**config.mk**
```make
export PLATFORM = asap7
export DESIGN_NAME = aw_rr_xbar
export DESIGN_NICKNAME = d
export VERILOG_FILES = /design/src/rtl/aw_rr_xbar.sv
export SDC_FILE = /design/constraint.sdc
export NUM_CORES = 1
export LEC_CHECK = 0
export ABC_AREA = 0
export BUFFER_PORTS_ARGS = -buffer_cell BUFx2_ASAP7_75t_R
export CAP_MARGIN = 20
export CORE_AREA = 2 2 15 15.2
export CORNER = BC
export DETAILED_ROUTE_END_ITERATION = 10
export DIE_AREA = 0 0 17 17.2
export GPL_ROUTABILITY_DRIVEN = 0
export HOLD_SLACK_MARGIN = 15.0
export PLACE_DENSITY_LB_ADDON = 0.05
export SLEW_MARGIN = 20
export SYNTH_ARGS = -nofsm -noshare
export SYNTH_HDL_FRONTEND = slang
export SYNTH_SLANG_ARGS = --single-unit
export TNS_END_PERCENT = 10
```
**constraint.sdc**
```tcl
# times in ps, capacitances in fF
create_clock -name clk -period 750 [get_ports clk]
set_input_delay 112.5 -clock clk [delete_from_list [all_inputs] [get_ports clk]]
set_output_delay 112.5 -clock clk [all_outputs]
set_load 0.5 [all_outputs]
```
**src/rtl/aw_rr_xbar.sv**
```systemverilog
// AXI write-address router: registered round-robin grant across masters, address decode to one
// slave, per-master outstanding-write throttle released by B handshakes, and a routing pulse for W.

module aw_os_cnt (
   input  logic       clk,
   input  logic       rstn,
   input  logic       inc,
   input  logic       dec,
   output logic [3:0] cnt
);
   // Simultaneous inc and dec cancel; decrement saturates at zero.
   always_ff @(posedge clk or negedge rstn) begin
      if (!rstn)                            cnt <= '0;
      else if (inc && !dec && cnt != 4'hF)  cnt <= cnt + 4'd1;
      else if (dec && !inc && cnt != 4'h0)  cnt <= cnt - 4'd1;
   end
endmodule

module aw_rr_xbar #(
   parameter int NUM_MASTERS = 3,
   parameter int NUM_SLAVES  = 7,
   parameter int ID_BITS     = 4,
   parameter int ADDR_BITS   = 32,
   parameter int LEN_BITS    = 4,
   parameter int SIZE_BITS   = 3,
   parameter int BURST_BITS  = 2,
   parameter logic [NUM_SLAVES*ADDR_BITS-1:0] SLAVE_BASE = {
      32'h0006_0000, 32'h0005_0000, 32'h0004_0000, 32'h0003_0000,
      32'h0002_0000, 32'h0001_0000, 32'h0000_0000},
   parameter logic [NUM_SLAVES*ADDR_BITS-1:0] SLAVE_MASK = {7{32'hFFFF_0000}},
   parameter int DEFAULT_SLAVE   = NUM_SLAVES - 1,
   parameter int MAX_OUTSTANDING = 1,
   localparam int MID_BITS = $clog2(NUM_MASTERS),
   localparam int SID_BITS = $clog2(NUM_SLAVES)
) (
   input  logic                                              clk,
   input  logic                                              rstn,
   input  logic [NUM_MASTERS-1:0][ID_BITS-1:0]               AWID_M,
   input  logic [NUM_MASTERS-1:0][ADDR_BITS-1:0]             AWADDR_M,
   input  logic [NUM_MASTERS-1:0][LEN_BITS-1:0]              AWLEN_M,
   input  logic [NUM_MASTERS-1:0][SIZE_BITS-1:0]             AWSIZE_M,
   input  logic [NUM_MASTERS-1:0][BURST_BITS-1:0]            AWBURST_M,
   input  logic [NUM_MASTERS-1:0]                            AWVALID_M,
   output logic [NUM_MASTERS-1:0]                            AWREADY_M,
   input  logic [NUM_MASTERS-1:0]                            BVALID_M,
   input  logic [NUM_MASTERS-1:0]                            BREADY_M,
   output logic [NUM_SLAVES-1:0][ID_BITS+MID_BITS-1:0]       AWID_S,
   output logic [NUM_SLAVES-1:0][ADDR_BITS-1:0]              AWADDR_S,
   output logic [NUM_SLAVES-1:0][LEN_BITS-1:0]               AWLEN_S,
   output logic [NUM_SLAVES-1:0][SIZE_BITS-1:0]              AWSIZE_S,
   output logic [NUM_SLAVES-1:0][BURST_BITS-1:0]             AWBURST_S,
   output logic [NUM_SLAVES-1:0]                             AWVALID_S,
   input  logic [NUM_SLAVES-1:0]                             AWREADY_S,
   output logic                                              aw_hs,
   output logic [MID_BITS-1:0]                               aw_hs_mst,
   output logic [SID_BITS-1:0]                               aw_hs_slv
);
   typedef struct packed {
      logic [MID_BITS+ID_BITS-1:0] id;
      logic [ADDR_BITS-1:0]        addr;
      logic [LEN_BITS-1:0]         len;
      logic [SIZE_BITS-1:0]        size;
      logic [BURST_BITS-1:0]       burst;
   } aw_req_t;

   typedef enum logic {IDLE, GRANT} state_t;

   state_t                        state;
   logic [MID_BITS-1:0]           grant_idx, rr_ptr, pick, rr_next;
   logic                          any_elig, hs;
   logic [SID_BITS-1:0]           dec;
   logic [NUM_MASTERS-1:0]        elig;
   logic [NUM_MASTERS-1:0][3:0]   os_cnt;
   aw_req_t                       req;

   for (genvar i = 0; i < NUM_MASTERS; i++) begin : g_os
      aw_os_cnt u_os (
         .clk  (clk),
         .rstn (rstn),
         .inc  (hs && (grant_idx == MID_BITS'(i))),
         .dec  (BVALID_M[i] & BREADY_M[i]),
         .cnt  (os_cnt[i])
      );
      assign elig[i] = AWVALID_M[i] && (os_cnt[i] < 4'(MAX_OUTSTANDING));
   end

   // Walk downward so the closest eligible master at or above rr_ptr is the last to be written.
   always_comb begin
      any_elig = 1'b0;
      pick     = '0;
      for (int k = NUM_MASTERS - 1; k >= 0; k--) begin
         int m;
         m = int'(rr_ptr) + k;
         if (m >= NUM_MASTERS) m = m - NUM_MASTERS;
         if (elig[m]) begin
            any_elig = 1'b1;
            pick     = MID_BITS'(m);
         end
      end
   end

   always_comb begin
      dec = SID_BITS'(DEFAULT_SLAVE);
      for (int s = NUM_SLAVES - 1; s >= 0; s--)
         if ((AWADDR_M[grant_idx] & SLAVE_MASK[s*ADDR_BITS +: ADDR_BITS]) ==
             SLAVE_BASE[s*ADDR_BITS +: ADDR_BITS])
            dec = SID_BITS'(s);
   end

   assign hs      = (state == GRANT) && AWVALID_M[grant_idx] && AWREADY_S[dec];
   assign rr_next = (grant_idx == MID_BITS'(NUM_MASTERS - 1)) ? '0 : grant_idx + 1'b1;

   always_comb begin
      req       = '0;
      AWVALID_S = '0;
      AWREADY_M = '0;
      if (state == GRANT) begin
         req.id                = {grant_idx, AWID_M[grant_idx]};
         req.addr              = AWADDR_M[grant_idx];
         req.len               = AWLEN_M[grant_idx];
         req.size              = AWSIZE_M[grant_idx];
         req.burst             = AWBURST_M[grant_idx];
         AWVALID_S[dec]        = AWVALID_M[grant_idx];
         AWREADY_M[grant_idx]  = AWREADY_S[dec];
      end
   end

   for (genvar s = 0; s < NUM_SLAVES; s++) begin : g_bcast
      assign AWID_S[s]    = req.id;
      assign AWADDR_S[s]  = req.addr;
      assign AWLEN_S[s]   = req.len;
      assign AWSIZE_S[s]  = req.size;
      assign AWBURST_S[s] = req.burst;
   end

   assign aw_hs     = hs;
   assign aw_hs_mst = hs ? grant_idx : '0;
   assign aw_hs_slv = hs ? dec : '0;

   // Grant is held until the handshake; no re-arbitration while in GRANT.
   always_ff @(posedge clk or negedge rstn) begin
      if (!rstn) begin
         state     <= IDLE;
         grant_idx <= '0;
         rr_ptr    <= '0;
      end else begin
         case (state)
            IDLE: if (any_elig) begin
               grant_idx <= pick;
               state     <= GRANT;
            end
            GRANT: if (hs) begin
               rr_ptr <= rr_next;
               state  <= IDLE;
            end
            default: state <= IDLE;
         endcase
      end
   end
endmodule

```
## Yosys cells after proc, flatten, opt, wreduce, memory -nomap -nowiden

Index checks and enable logic that the tools add are counted.

- Register bits: 17
- Input bits: 153
- Word-level logic and storage cells: 142

- Add/subtract/negate cells: 12
- Order comparisons: 13
- Eq/ne operators: 10
- Multiplexer cells: 57
- Bitwise gates (word level): 6
- Reduce and logical (&&, ||, !) cells: 38

Operators with widths:

| cell | number |
|---|---|
| two-way mux 32 bit | 4 |
| less-than comparator 32 x 4 -> 1 bit, second input constant | 3 |
| binary-select mux 32 bit (select 2 bit) | 1 |
| two-way mux 47 bit | 1 |
| equality test 16 x 2 -> 1 bit, second input constant | 2 |
| equality test 16 x 3 -> 1 bit, second input constant | 2 |
| zero test 32 bit | 1 |
| two-way mux 4 bit | 8 |
| logical AND 1 bit | 22 |
| two-way mux 3 bit | 7 |
| binary-select mux 4 bit (select 2 bit) | 2 |
| equality test 16 x 1 -> 1 bit, second input constant | 1 |
| two-way mux 2 bit | 8 |
| two-way mux 1 bit | 15 |
| adder 4 x 1 -> 4 bit, second input constant | 3 |
| less-than comparator 4 x 1 -> 1 bit, second input constant | 3 |
| inequality test 4 bit, second input constant | 3 |
| nonzero test 4 bit | 3 |
| subtractor 4 x 1 -> 4 bit, second input constant | 3 |
| binary-select mux 1 bit (select 2 bit) | 4 |
| subtractor 3 x 2 -> 4 bit, second input constant | 2 |
| bitwise AND 7 bit | 1 |
| two-way mux 7 bit | 1 |
| binary-select mux 3 bit (select 2 bit) | 1 |
| other kinds (24) | 35 |

## Longest topological paths before layout

Gate-level depths: netlist (run 1).

- Depth after elaboration: 18
- Gate-level depth with buffers: 15

## Cells and area by module

From an unflattened synthesis (run 1), not the netlist that was laid out.

- Cells, all modules: 690
- Area, all modules: 64.881 µm²

Modules (own cells, without submodules):

| module | instances | cells an instance | area an instance (µm²) | seq. area each (µm²) |
|---|---|---|---|---|
| aw_rr_xbar | 1 | 606 | 53.421 | 1.895 |
| aw_os_cnt | 3 | 28 | 3.820 | 1.516 |

## Worst setup path before layout (run 1)

OpenSTA, ideal clock, no wires.

- Kind: input to output
- Start: input AWADDR_M[18] in the netlist's numbering
- End: output aw_hs_slv[0]
- Data arrival time: 363.5 ps
- Path slack: 274.0 ps
- Stages: 13
- Buffers on the path: 2
- Path through: AND2x2 -> AO21x1 -> AO22x1 -> BUFx2 -> AO211x2 -> OR4x1 -> OA22x2 -> AO221x1 -> BUFx3 -> AND2x2 -> NAND2x1 -> INVx1 -> AND2x2

- Longest elaborated chain between the ends: 13

Ends and longest elaborated chain:

| element | RTL line | RTL |
|---|---|---|
| from (decl) | 39 | `input logic [NUM_MASTERS-1:0][ADDR_BITS-1:0] AWADDR_M,` |
| binary-select mux 32 bit (select 2 bit) (*) | 105 | `if ((AWADDR_M[grant_idx] & SLAVE_MASK[s*ADDR_BITS +: ADDR_BITS]) ==` |
| two-way mux 32 bit (implied by the code) (*) | 105 |  |
| equality test 16 x 3 -> 1 bit | 105 |  |
| two-way mux 2 bit (2 in series) | 105 |  |
| two-way mux 3 bit (3 in series) | 105 |  |
| two-way mux 3 bit (*) | 105 |  |
| binary-select mux 1 bit (select 3 bit) (*) | 110 | `assign hs = (state == GRANT) && AWVALID_M[grant_idx] && AWREADY_S[dec];` |
| two-way mux 1 bit (implied by the code) (*) | 110 |  |
| logical AND 1 bit (*) | 110 |  |
| via aw_hs | 54 | `output logic aw_hs,` |
| two-way mux 3 bit (*) | 138 | `assign aw_hs_slv = hs ? dec : '0;` |
| to (decl) | 56 | `output logic [SID_BITS-1:0] aw_hs_slv` |

Mark *: on every way through the listed nets, which the timed path passes. The rest lies on a longest branch. The select of a mux whose other input is x is not followed.

## Final worst setup path (run 1)

- Start: register grant_idx[0]
- End: output aw_hs_slv[0]

- Longest elaborated chain between the ends: 13

Ends and longest elaborated chain:

| element | RTL line | RTL |
|---|---|---|
| from (decl) | 69 | `logic [MID_BITS-1:0] grant_idx, rr_ptr, pick, rr_next;` |
| from (signal assigned) | 149 | `grant_idx <= pick;` |
| binary-select mux 32 bit (select 2 bit) | 105 |  |
| two-way mux 32 bit (implied by the code) | 105 |  |
| equality test 16 x 3 -> 1 bit | 105 |  |
| two-way mux 2 bit (2 in series) | 105 |  |
| two-way mux 3 bit (4 in series) | 105 |  |
| binary-select mux 1 bit (select 3 bit) | 110 |  |
| two-way mux 1 bit (implied by the code) | 110 |  |
| logical AND 1 bit | 110 |  |
| two-way mux 3 bit (*) | 138 |  |

Every way passes the cells marked *; elsewhere a longest branch is shown, timed or not. The select of a mux whose other input is x is not followed.

==> metrics, run 1 <==
clk buf depth=2; pin count of the biggest net entering global routing=52; dpl ws=213 ps; port bufs=between 400 and 500; Power Internal=about 550 uW; leading cell type in the layout, fill and taps excluded=BUFx2; sequential cell area fraction in the yosys report=0.104; number of iterations in the first detailed-routing pass=4; Routed WL=2990 um; Final min period=571 ps; Die ar.=between 200 and 300 um2; H-Tree Depth=1; Slew @ Worst Pin=135 ps; simple logic cell fraction of the synthesized area=0.248; Ports=498; CTS sink cnt=17; Final HPWL DP=roughly 2700 um; status=finished clean; Avg Vias per Cell=6.58; Mapped Area=62.1 um2; non-filler cells, final=about 960; Die W=17 um; post-synthesis xor/xnor area fraction=0.0263; max-cap violation count=0; dpl cells=952; Syn Inst Count=around 650; Initial Utilization=0.371; antenna viol nets, final=0; Compound-Gate Fraction of Synth Area=0.240; hold bufs inserted after CTS=0; synthesized flop and latch total=17; Slew Limit Headroom=0.578; number of global-route vias before repair=about 5900; WL M3=1160 um; initial drt markers=94; worst min path class=reg2reg; WL/cell=around 3.1 um; CTS Buf Count=3; highest clock rate=roughly 1800 MHz; Avg Cell Area, Syn=roughly 0.095 um2; first-pass GRT wire length=4140 um; PwrDens=12200 mW/mm2; M4 WL post-DR=605 um; Seq pwr share=0.085; Fin Hold WS=43.5 ps; combinational family with the most area after synthesis=buffers and inverters; critical path launch point type=flop; Leakage=0.0488 uW; CTS resizes=0; Worst Slack Setup Final=179 ps; worst endpoint data arrival time=around 460 ps; final setup TNS=0 ps; Row Count=48; CTS tree=built; fraction of layout cells with a size suffix above 1=0.740; Worst Setup End Kind=output port; Clock Latency Late Sink=39 ps; Die H=17.2 um; Worst Path Max Fanout=50; Net Sw Power=419 uW; Setup Fix Bufs, Post-CTS=0; final design utilization=0.476; critical path required time=638 ps; RSZ-0062 raised after global routing=no; fin nets=1014; area delta synth->final=28.3%; core area=between 150 and 200 um2; adder-cell share of the synthesized area=0; highest-count cells in the layout ignoring fill and taps=BUFx2 (497), AND2x2 (100), AO21x1 (49); synth warn=1; grt ovf=0; # diodes=0; Worst Skew=about 2.6 ps; Netlist cell types=37; drt drc=0; final setup vio count=0; Slew Viols, Final=0; fraction of the cycle the final worst path needs=0.762; Vias=around 6300; GRT Util Overall=0.115; sw frac=0.433; DRT M2 WL=886 um; clk slew on worst S/H paths=17 ps; Gate power share=0.884; clock network power share=0.031; critical path class=reg2out; Hold Vio Cnt, Final=0; Root Buffer=BUFx4; peak supply drop=about 2000 uV
power by group through the flow:
stage                     clock (uW)  sequential (uW)  combinational [uW]
after floorplan                    0             75.1                 707
after global placement             0             82.6                 865
after detailed placement           0             82.9                 867
after CTS                       30.9             82.1                 869
after global routing            31.8             83.9                 904
final                           30.3             82.1                 855
state kept, by name, indices dropped and copies added, names as in the netlist:
name           cells
g_os.u_os.cnt     12
grant_idx          2
rr_ptr             2
state              1
routing by layer:
| metal | part of all wire | vias up | global-route usage |
|---|---|---|---|
| M6 | 0.0027 | 4 | 0.00342 |
| M7 | 0 | - | 0 |
| M4 | 0.20 | 252 | 0.108 |
| M2 | 0.30 | 3086 | 0.198 |
| M3 | 0.39 | 671 | 0.197 |
| M5 | 0.11 | 6 | 0.0707 |
| M1 | - | 2272 | - |
synth_stat cells (all sizes together):
cell type    n  area [um2]
AND4         7       0.714
AO22        45        5.90
AO21        49        4.29
OAI22        2       0.292
OA21         5       0.510
AO211        2       0.467
NAND2       17        1.49
OA211        1       0.117
AND2       100        8.75
OR5          1       0.117
INV         14       0.612
AO221        2       0.292
XOR2         2       0.321
OR4          6       0.627
OA22         3       0.437
NOR2        10       0.933
AOI21        3       0.350
OAI21        4       0.467
OR2          8       0.700
AND3        13        1.14
NOR3         1       0.160
DFFASRHQN   17        6.44
OR3          5       0.437
AOI22        4       0.583
AOI211       2       0.350
BUF        314        23.1
AO31         2       0.467
AO32         3       0.350
NAND3        2       0.321
XNOR2        8        1.31
TIEHI        1      0.0437
worst paths after layout:
kind	endpoint	from	depth (start not counted)	slack [ps]
worst max-delay path	aw_hs_slv[0]	grant_idx[0]	13	179
worst min-delay path	g_os[0].u_os.cnt[3]	g_os[0].u_os.cnt[3]	1	44
worst max register to register	g_os[0].u_os.cnt[2]	grant_idx[0]	12	302
worst min register to register	g_os[0].u_os.cnt[3]	g_os[0].u_os.cnt[3]	1	44
max in group asynchronous	rr_ptr[0]	rstn	1	657
min in group asynchronous	g_os[2].u_os.cnt[3]	rstn	1	79
cell type report:
type                    count  area, um2
multi-input cells         307       31.9
fillers                   949       87.7
repair buffers            501       36.6
flip-flops and latches     17       6.44
clock buffers               4      0.539
inverters                  14      0.612
well taps                  96       2.80
tie cells                  17      0.744
worst max-delay path, cell delays in order, from the launching register on:
cell	delay, ps
DFFASRHQNx1	44
BUFx3	30
AND2x2	37
AO21x1	15
AO22x1	39
AO211x2	25
OR4x1	37
OA22x2	23
AO221x1	35
AND2x2	26
NAND2x1	14
INVx1	21
AND2x2	21
BUFx2	14
kinds of logic (layout without fill, tap and decap cells):
group                     Yosys count  after routing
buffers and inverters             328            519
and+or+nand+nor                   170            170
AOI/OAI and AO/OA                 127            127
DFF                                17             17
xor gates and xnor gates           10             10
other                               1             17
per-stage QoR:
| step | power [uW] | instance area, um2 |
|---|---|---|
| after floorplan | 782 | 62.8 |
| after global placement | 948 | 79.1 |
| after detailed placement | 950 | 79.1 |
| after CTS | 982 | 79.6 |
| after global routing | 1020 | 79.6 |
| final | 968 | 79.6 |
Note: power is estimated with default switching activity, not from simulation.
==> run 2, diff against run 1 <==
Settings changed: CORE_AREA 2 2 15 15.2 to 2 2 15.1 15.3, DIE_AREA 0 0 17 17.2 to 0 0 17.1 17.3.
Clock period 750 ps to 590 ps, I/O delays scaled along.
==> run 2 against run 1 <==
Clock skew shrank 0.58 ps; clock power shrank 4%; final area is essentially flat; register-to-register slack lost 160 ps; sequential share of layout area is essentially flat; critical path depth is the same; largest cell class unchanged; largest power group unchanged.
==> metrics, run 2 (synthesis gave the netlist of run 1 again) <==
status=finished clean; Die W=17.1 um (+0.59%); CTS tree=built; highest clock rate=1820 MHz; Worst Skew=2.04 ps (-0.582 ps); RSZ-0062 raised after global routing=no; CTS Buf Count=3 (unchanged); area delta synth->final=28.2% (about the same); peak supply drop=1950 uV (-4.8%); WL/cell=3.10 um (-0.81%); Worst Slack Setup Final=39.1 ps (-140 ps); critical path required time=501 ps (-136 ps); dpl ws=56.0 ps (-157 ps); clk slew on worst S/H paths=16 ps (about the same); final setup TNS=0 ps (unchanged); antenna viol nets, final=0 (unchanged); Ports=498 (unchanged); worst min path class=reg2reg; first-pass GRT wire length=4170 um (+0.70%); critical path launch point type=flop; number of iterations in the first detailed-routing pass=3 (-1); Hold Vio Cnt, Final=0 (unchanged); highest-count cells in the layout ignoring fill and taps=BUFx2 (498), AND2x2 (100), AO21x1 (49); max incr delay on CP=44 ps (about the same); Initial Utilization=0.368 (-0.00308); Slowest-stage cell, CP=DFFASRHQNx1; clk buf depth=2 (unchanged); fin nets=1015 (+0.099%); CTS sink cnt=17 (unchanged); fraction of layout cells with a size suffix above 1=0.741 (+0.00146); Vias=6303 (+0.19%); H-Tree Depth=1 (unchanged); core area=169 um2 (+0.84%); Die ar.=296 um2 (+1.2%); max-cap violation count=0 (unchanged); grt ovf=0 (unchanged); critical path class=reg2out; Worst Path Max Fanout=31 (-38%); initial drt markers=107 (+14%); leading cell type in the layout, fill and taps excluded=BUFx2; CP Cell Sequence=BUFx3, INVx2, AO21x1, AO22x1, AO211x2, OR4x1, OA22x2, AO221x1, AND2x2, NAND2x1, INVx1, AND2x2, BUFx2; cell mode on critical path=AND2x2; Slew Viols, Final=0 (unchanged); Leakage=0.0487 uW (-0.21%); Final min period=between 500 and 600 ps; Clock Latency Late Sink=38 ps (about the same); Routed WL=2970 um (-0.70%); Top Registers=g_os.u_os.cnt (12), grant_idx (2), rr_ptr (2); GRT Util Overall=0.113 (-0.00196); fraction of the cycle the final worst path needs=0.934; worst path buffer plus inverter count=4 (+1); Reg with most FFs=g_os.u_os.cnt; number of global-route vias before repair=5973 (+0.74%); Root Buffer=BUFx4; PwrDens=15300 mW/mm2 (+26%); final setup vio count=0 (unchanged); drt drc=0 (unchanged); Avg Vias per Cell=6.59 (about the same); Final HPWL DP=2650 um (-0.28%); Fin Hold WS=44.4 ps (+0.858 ps); worst endpoint data arrival time=462 ps (+4 ps); port bufs=497 (unchanged); cell family with most CP delay=compound AO/OA/AOI/OAI gates; Row Count=48 (unchanged); Setup Fix Bufs, Post-CTS=0 (unchanged); Worst Setup End Kind=output port; pin count of the biggest net entering global routing=53 (+1.9%); Slew @ Worst Pin=123 ps (-12.3 ps); Slew Limit Headroom=0.617 (+0.0385); max FFs per register=12 (unchanged); Die H=17.3 um (+0.58%); fillers=980 (+3.3%); # diodes=0 (unchanged)
==> run 2: layout make-up <==
class / instances / area [um2] / share of cell area
well taps: 96 / 2.80 / 0.0352
clock buffers: 4 / 0.379 / 0.00477
repair buffers: 502 / 36.7 / 0.461
multi-input cells: 307 / 31.9 / 0.401
inverters: 14 / 0.627 / 0.00788
flip-flops and latches: 17 / 6.44 / 0.0810
tie cells: 17 / 0.744 / 0.00935
==> run 2: through the flow <==
step	area, um2	utilization	instances	total power, uW
6_report	79.5	0.472	957	1220
5_1_grt	79.5	0.472	957	1280
2_1_floorplan	62.8	-	669	994
3_5_place_dp	79.2	0.469	953	1210
3_3_place_gp	79.2	0.469	953	1200
4_1_cts	79.5	0.472	957	1240
==> run 2: worst paths after layout <==
check	slack, ps	cells after the start	end	startpoint
min in group asynchronous	55	1	g_os[0].u_os.cnt[3]	rstn
hold / removal	44	1	g_os[0].u_os.cnt[3]	g_os[0].u_os.cnt[3]
hold reg to reg	44	1	g_os[0].u_os.cnt[3]	g_os[0].u_os.cnt[3]
setup reg to reg	142	12	g_os[0].u_os.cnt[2]	grant_idx[0]
max in group asynchronous	523	1	grant_idx[1]	rstn
setup / recovery	39	13	aw_hs_slv[0]	grant_idx[0]
==> run 2: repair_timing <==
item	CTS	global route
hold buffers	0	0
endpoints found under the setup margin	0	3
resized for setup	0	1
==> run 2: report_power, final <==
| group | switching (uW) | total (uW) | internal (uW) |
|---|---|---|---|
| Clock | 14.6 | 29.0 | 14.4 |
| Sequential | 32.3 | 104 | 71.5 |
| Combinational | 484 | 1090 | 602 |
==> run 2: metal layers <==
layer / vias to the layer above / track usage / wire (um)
M7: - / 0 / 0
M6: 6 / 0.00552 / 14
M5: 12 / 0.0610 / 303
M4: 274 / 0.105 / 537
M3: 706 / 0.202 / 1190
M2: 3033 / 0.191 / 924
M1: 2272 / - / -
==> run 3, diff against run 2 <==
Settings changed: CORE_AREA 2 2 15.1 15.3 to 2 2 15 15.2, DIE_AREA 0 0 17.1 17.3 to 0 0 17 17.2.
Clock period 590 ps to 700 ps, I/O delays scaled along.
==> run 3 against run 2 <==
Global-route usage grew 0.24 points; final cell count grew 0.10%; non-clock buffer count grew 1; power shrank 15%; clock skew grew 0.42 ps; register-to-register slack gained 71 ps; critical endpoint is now aw_hs_slv[2]; largest cell class unchanged.
==> metrics, run 3 (synthesis gave the netlist of run 1 again) <==
critical path required time=595 ps (+94 ps); fin nets=1016 (+0.099%); status=finished clean; Row Count=48 (unchanged); Worst Slack Setup Final=94.4 ps (+55.3 ps); Slew @ Worst Pin=151 ps (+28.9 ps); clk buf depth=2 (unchanged); Hold Vio Cnt, Final=0 (unchanged); first-pass GRT wire length=4160 um (-0.24%); drt drc=0 (unchanged); Top Registers=g_os.u_os.cnt (12), grant_idx (2), rr_ptr (2); Worst Setup End Kind=output port; Slowest-stage cell, CP=DFFASRHQNx1; CTS sink cnt=17 (unchanged); CTS Buf Count=3 (unchanged); Final HPWL DP=2700 um (+2.1%); CTS resizes=0 (unchanged); Die ar.=292 um2 (-1.2%); Clock Latency Late Sink=38 ps (about the same); highest clock rate=approximately 1700 MHz; initial drt markers=119 (+11%); CP Cell Sequence=INVx1, AO21x1, AO22x1, AO211x2, OR4x1, OA22x2, AO221x1, AND2x2, NAND2x1, INVx1, AND2x2, BUFx2; hold bufs inserted after CTS=0 (unchanged); RSZ-0062 raised after global routing=no; area delta synth->final=28.6%; core area=167 um2 (-0.83%); peak supply drop=1670 uV (-14%); Leakage=0.0489 uW (+0.53%); non-filler cells, final=958 (+0.10%); Avg Vias per Cell=6.54 (-0.72%); fraction of layout cells with a size suffix above 1=0.740 (-0.000860); max-cap violation count=0 (unchanged); Worst Path Max Fanout=28 (-9.7%); dpl cells=954 (+0.10%); Die H=17.2 um (-0.58%); Root Buffer=BUFx4; final design utilization=0.477 (+0.00543); critical path launch point type=flop; Vias=6264 (-0.62%); Reg with most FFs=g_os.u_os.cnt; port bufs=497 (unchanged); clk slew on worst S/H paths=16 ps (about the same); max incr delay on CP=82 ps (+38 ps); Final min period=606 ps; grt ovf=0 (unchanged); fin area=79.8 um2 (+0.31%); highest-count cells in the layout ignoring fill and taps=BUFx2 (498), AND2x2 (100), AO21x1 (49); CTS tree=built; max FFs per register=12 (unchanged); H-Tree Depth=1 (unchanged); leading cell type in the layout, fill and taps excluded=BUFx2; Routed WL=3010 um (+1.6%); final setup TNS=0 ps (unchanged); final setup vio count=0 (unchanged); Slew Viols, Final=0 (unchanged); Initial Utilization=0.371 (+0.00308); # diodes=0 (unchanged); pin count of the biggest net entering global routing=52 (-1.9%); worst endpoint data arrival time=501 ps (+38 ps); Cell Area, Placed=79.4 um2 (+0.33%); WL/cell=3.15 um (+1.5%); Ports=498 (unchanged); critical path class=reg2out; GRT Util Overall=0.115 (+0.00237); antenna viol nets, final=0 (unchanged); PwrDens=13000 mW/mm2 (-15%); Slew Limit Headroom=0.527 (-0.0903); Setup Fix Bufs, Post-CTS=0 (unchanged); number of global-route vias before repair=5925 (-0.80%); worst min path class=reg2reg; number of iterations in the first detailed-routing pass=4 (+1); Worst Skew=2.45 ps (+0.416 ps); Die W=17 um (-0.58%); fraction of the cycle the final worst path needs=0.865; dpl ws=132 ps (+75.8 ps)
## run 3: cell count changes in the layout (fill, tap and decap cells not counted), sizes merged
cell / change
BUF: +1
## run 3: path summary, 6_finish.rpt
path / start / end / slack, ps / depth (start not counted)
setup / recovery: grant_idx[0] / aw_hs_slv[2] / 94 / 12
min in group asynchronous: rstn / g_os[2].u_os.cnt[3] / 72 / 1
hold reg to reg: g_os[0].u_os.cnt[3] / g_os[0].u_os.cnt[3] / 43 / 1
setup reg to reg: grant_idx[0] / g_os[0].u_os.cnt[2] / 213 / 11
max in group asynchronous: rstn / state / 615 / 1
hold / removal: g_os[0].u_os.cnt[3] / g_os[0].u_os.cnt[3] / 43 / 1
## run 3: final cells by class
type / instances / area (um2)
Timing Repair Buffer: 503 / 36.9
Tap cell: 96 / 2.80
Sequential cell: 17 / 6.44
Fill cell: 948 / 87.5
Inverter: 14 / 0.612
Multi-Input combinational cell: 307 / 31.9
Tie cell: 17 / 0.744
Clock buffer: 4 / 0.379
## run 3: layer usage
layer	GRT usage	up-vias	wire length, um
M6	0.00214	4	5
M7	0	-	0
M4	0.111	256	637
M1	-	2274	-
M2	0.191	3008	859
M3	0.202	718	1180
M5	0.0714	4	332
## run 3: critical path: cells and delay by family (launching register included)
family          cells  cell delay (ps)
compound gates      5              156
buf+inv             3              117
simple gates        4               98
flops               1               82
## run 3: power by group
part	internal, uW	switching (uW)
clock	12.1	11.8
sequential	60.3	32.7
combinational	513	406
total	585	451
## run 3: per-stage QoR
step | hold WS (ps) | total power, uW
5_1_grt | 45.1 | 1090
3_3_place_gp | 42.8 | 1020
6_report | 43.2 | 1040
2_1_floorplan | 41.0 | 838
4_1_cts | 43.5 | 1050
3_5_place_dp | 43.0 | 1030
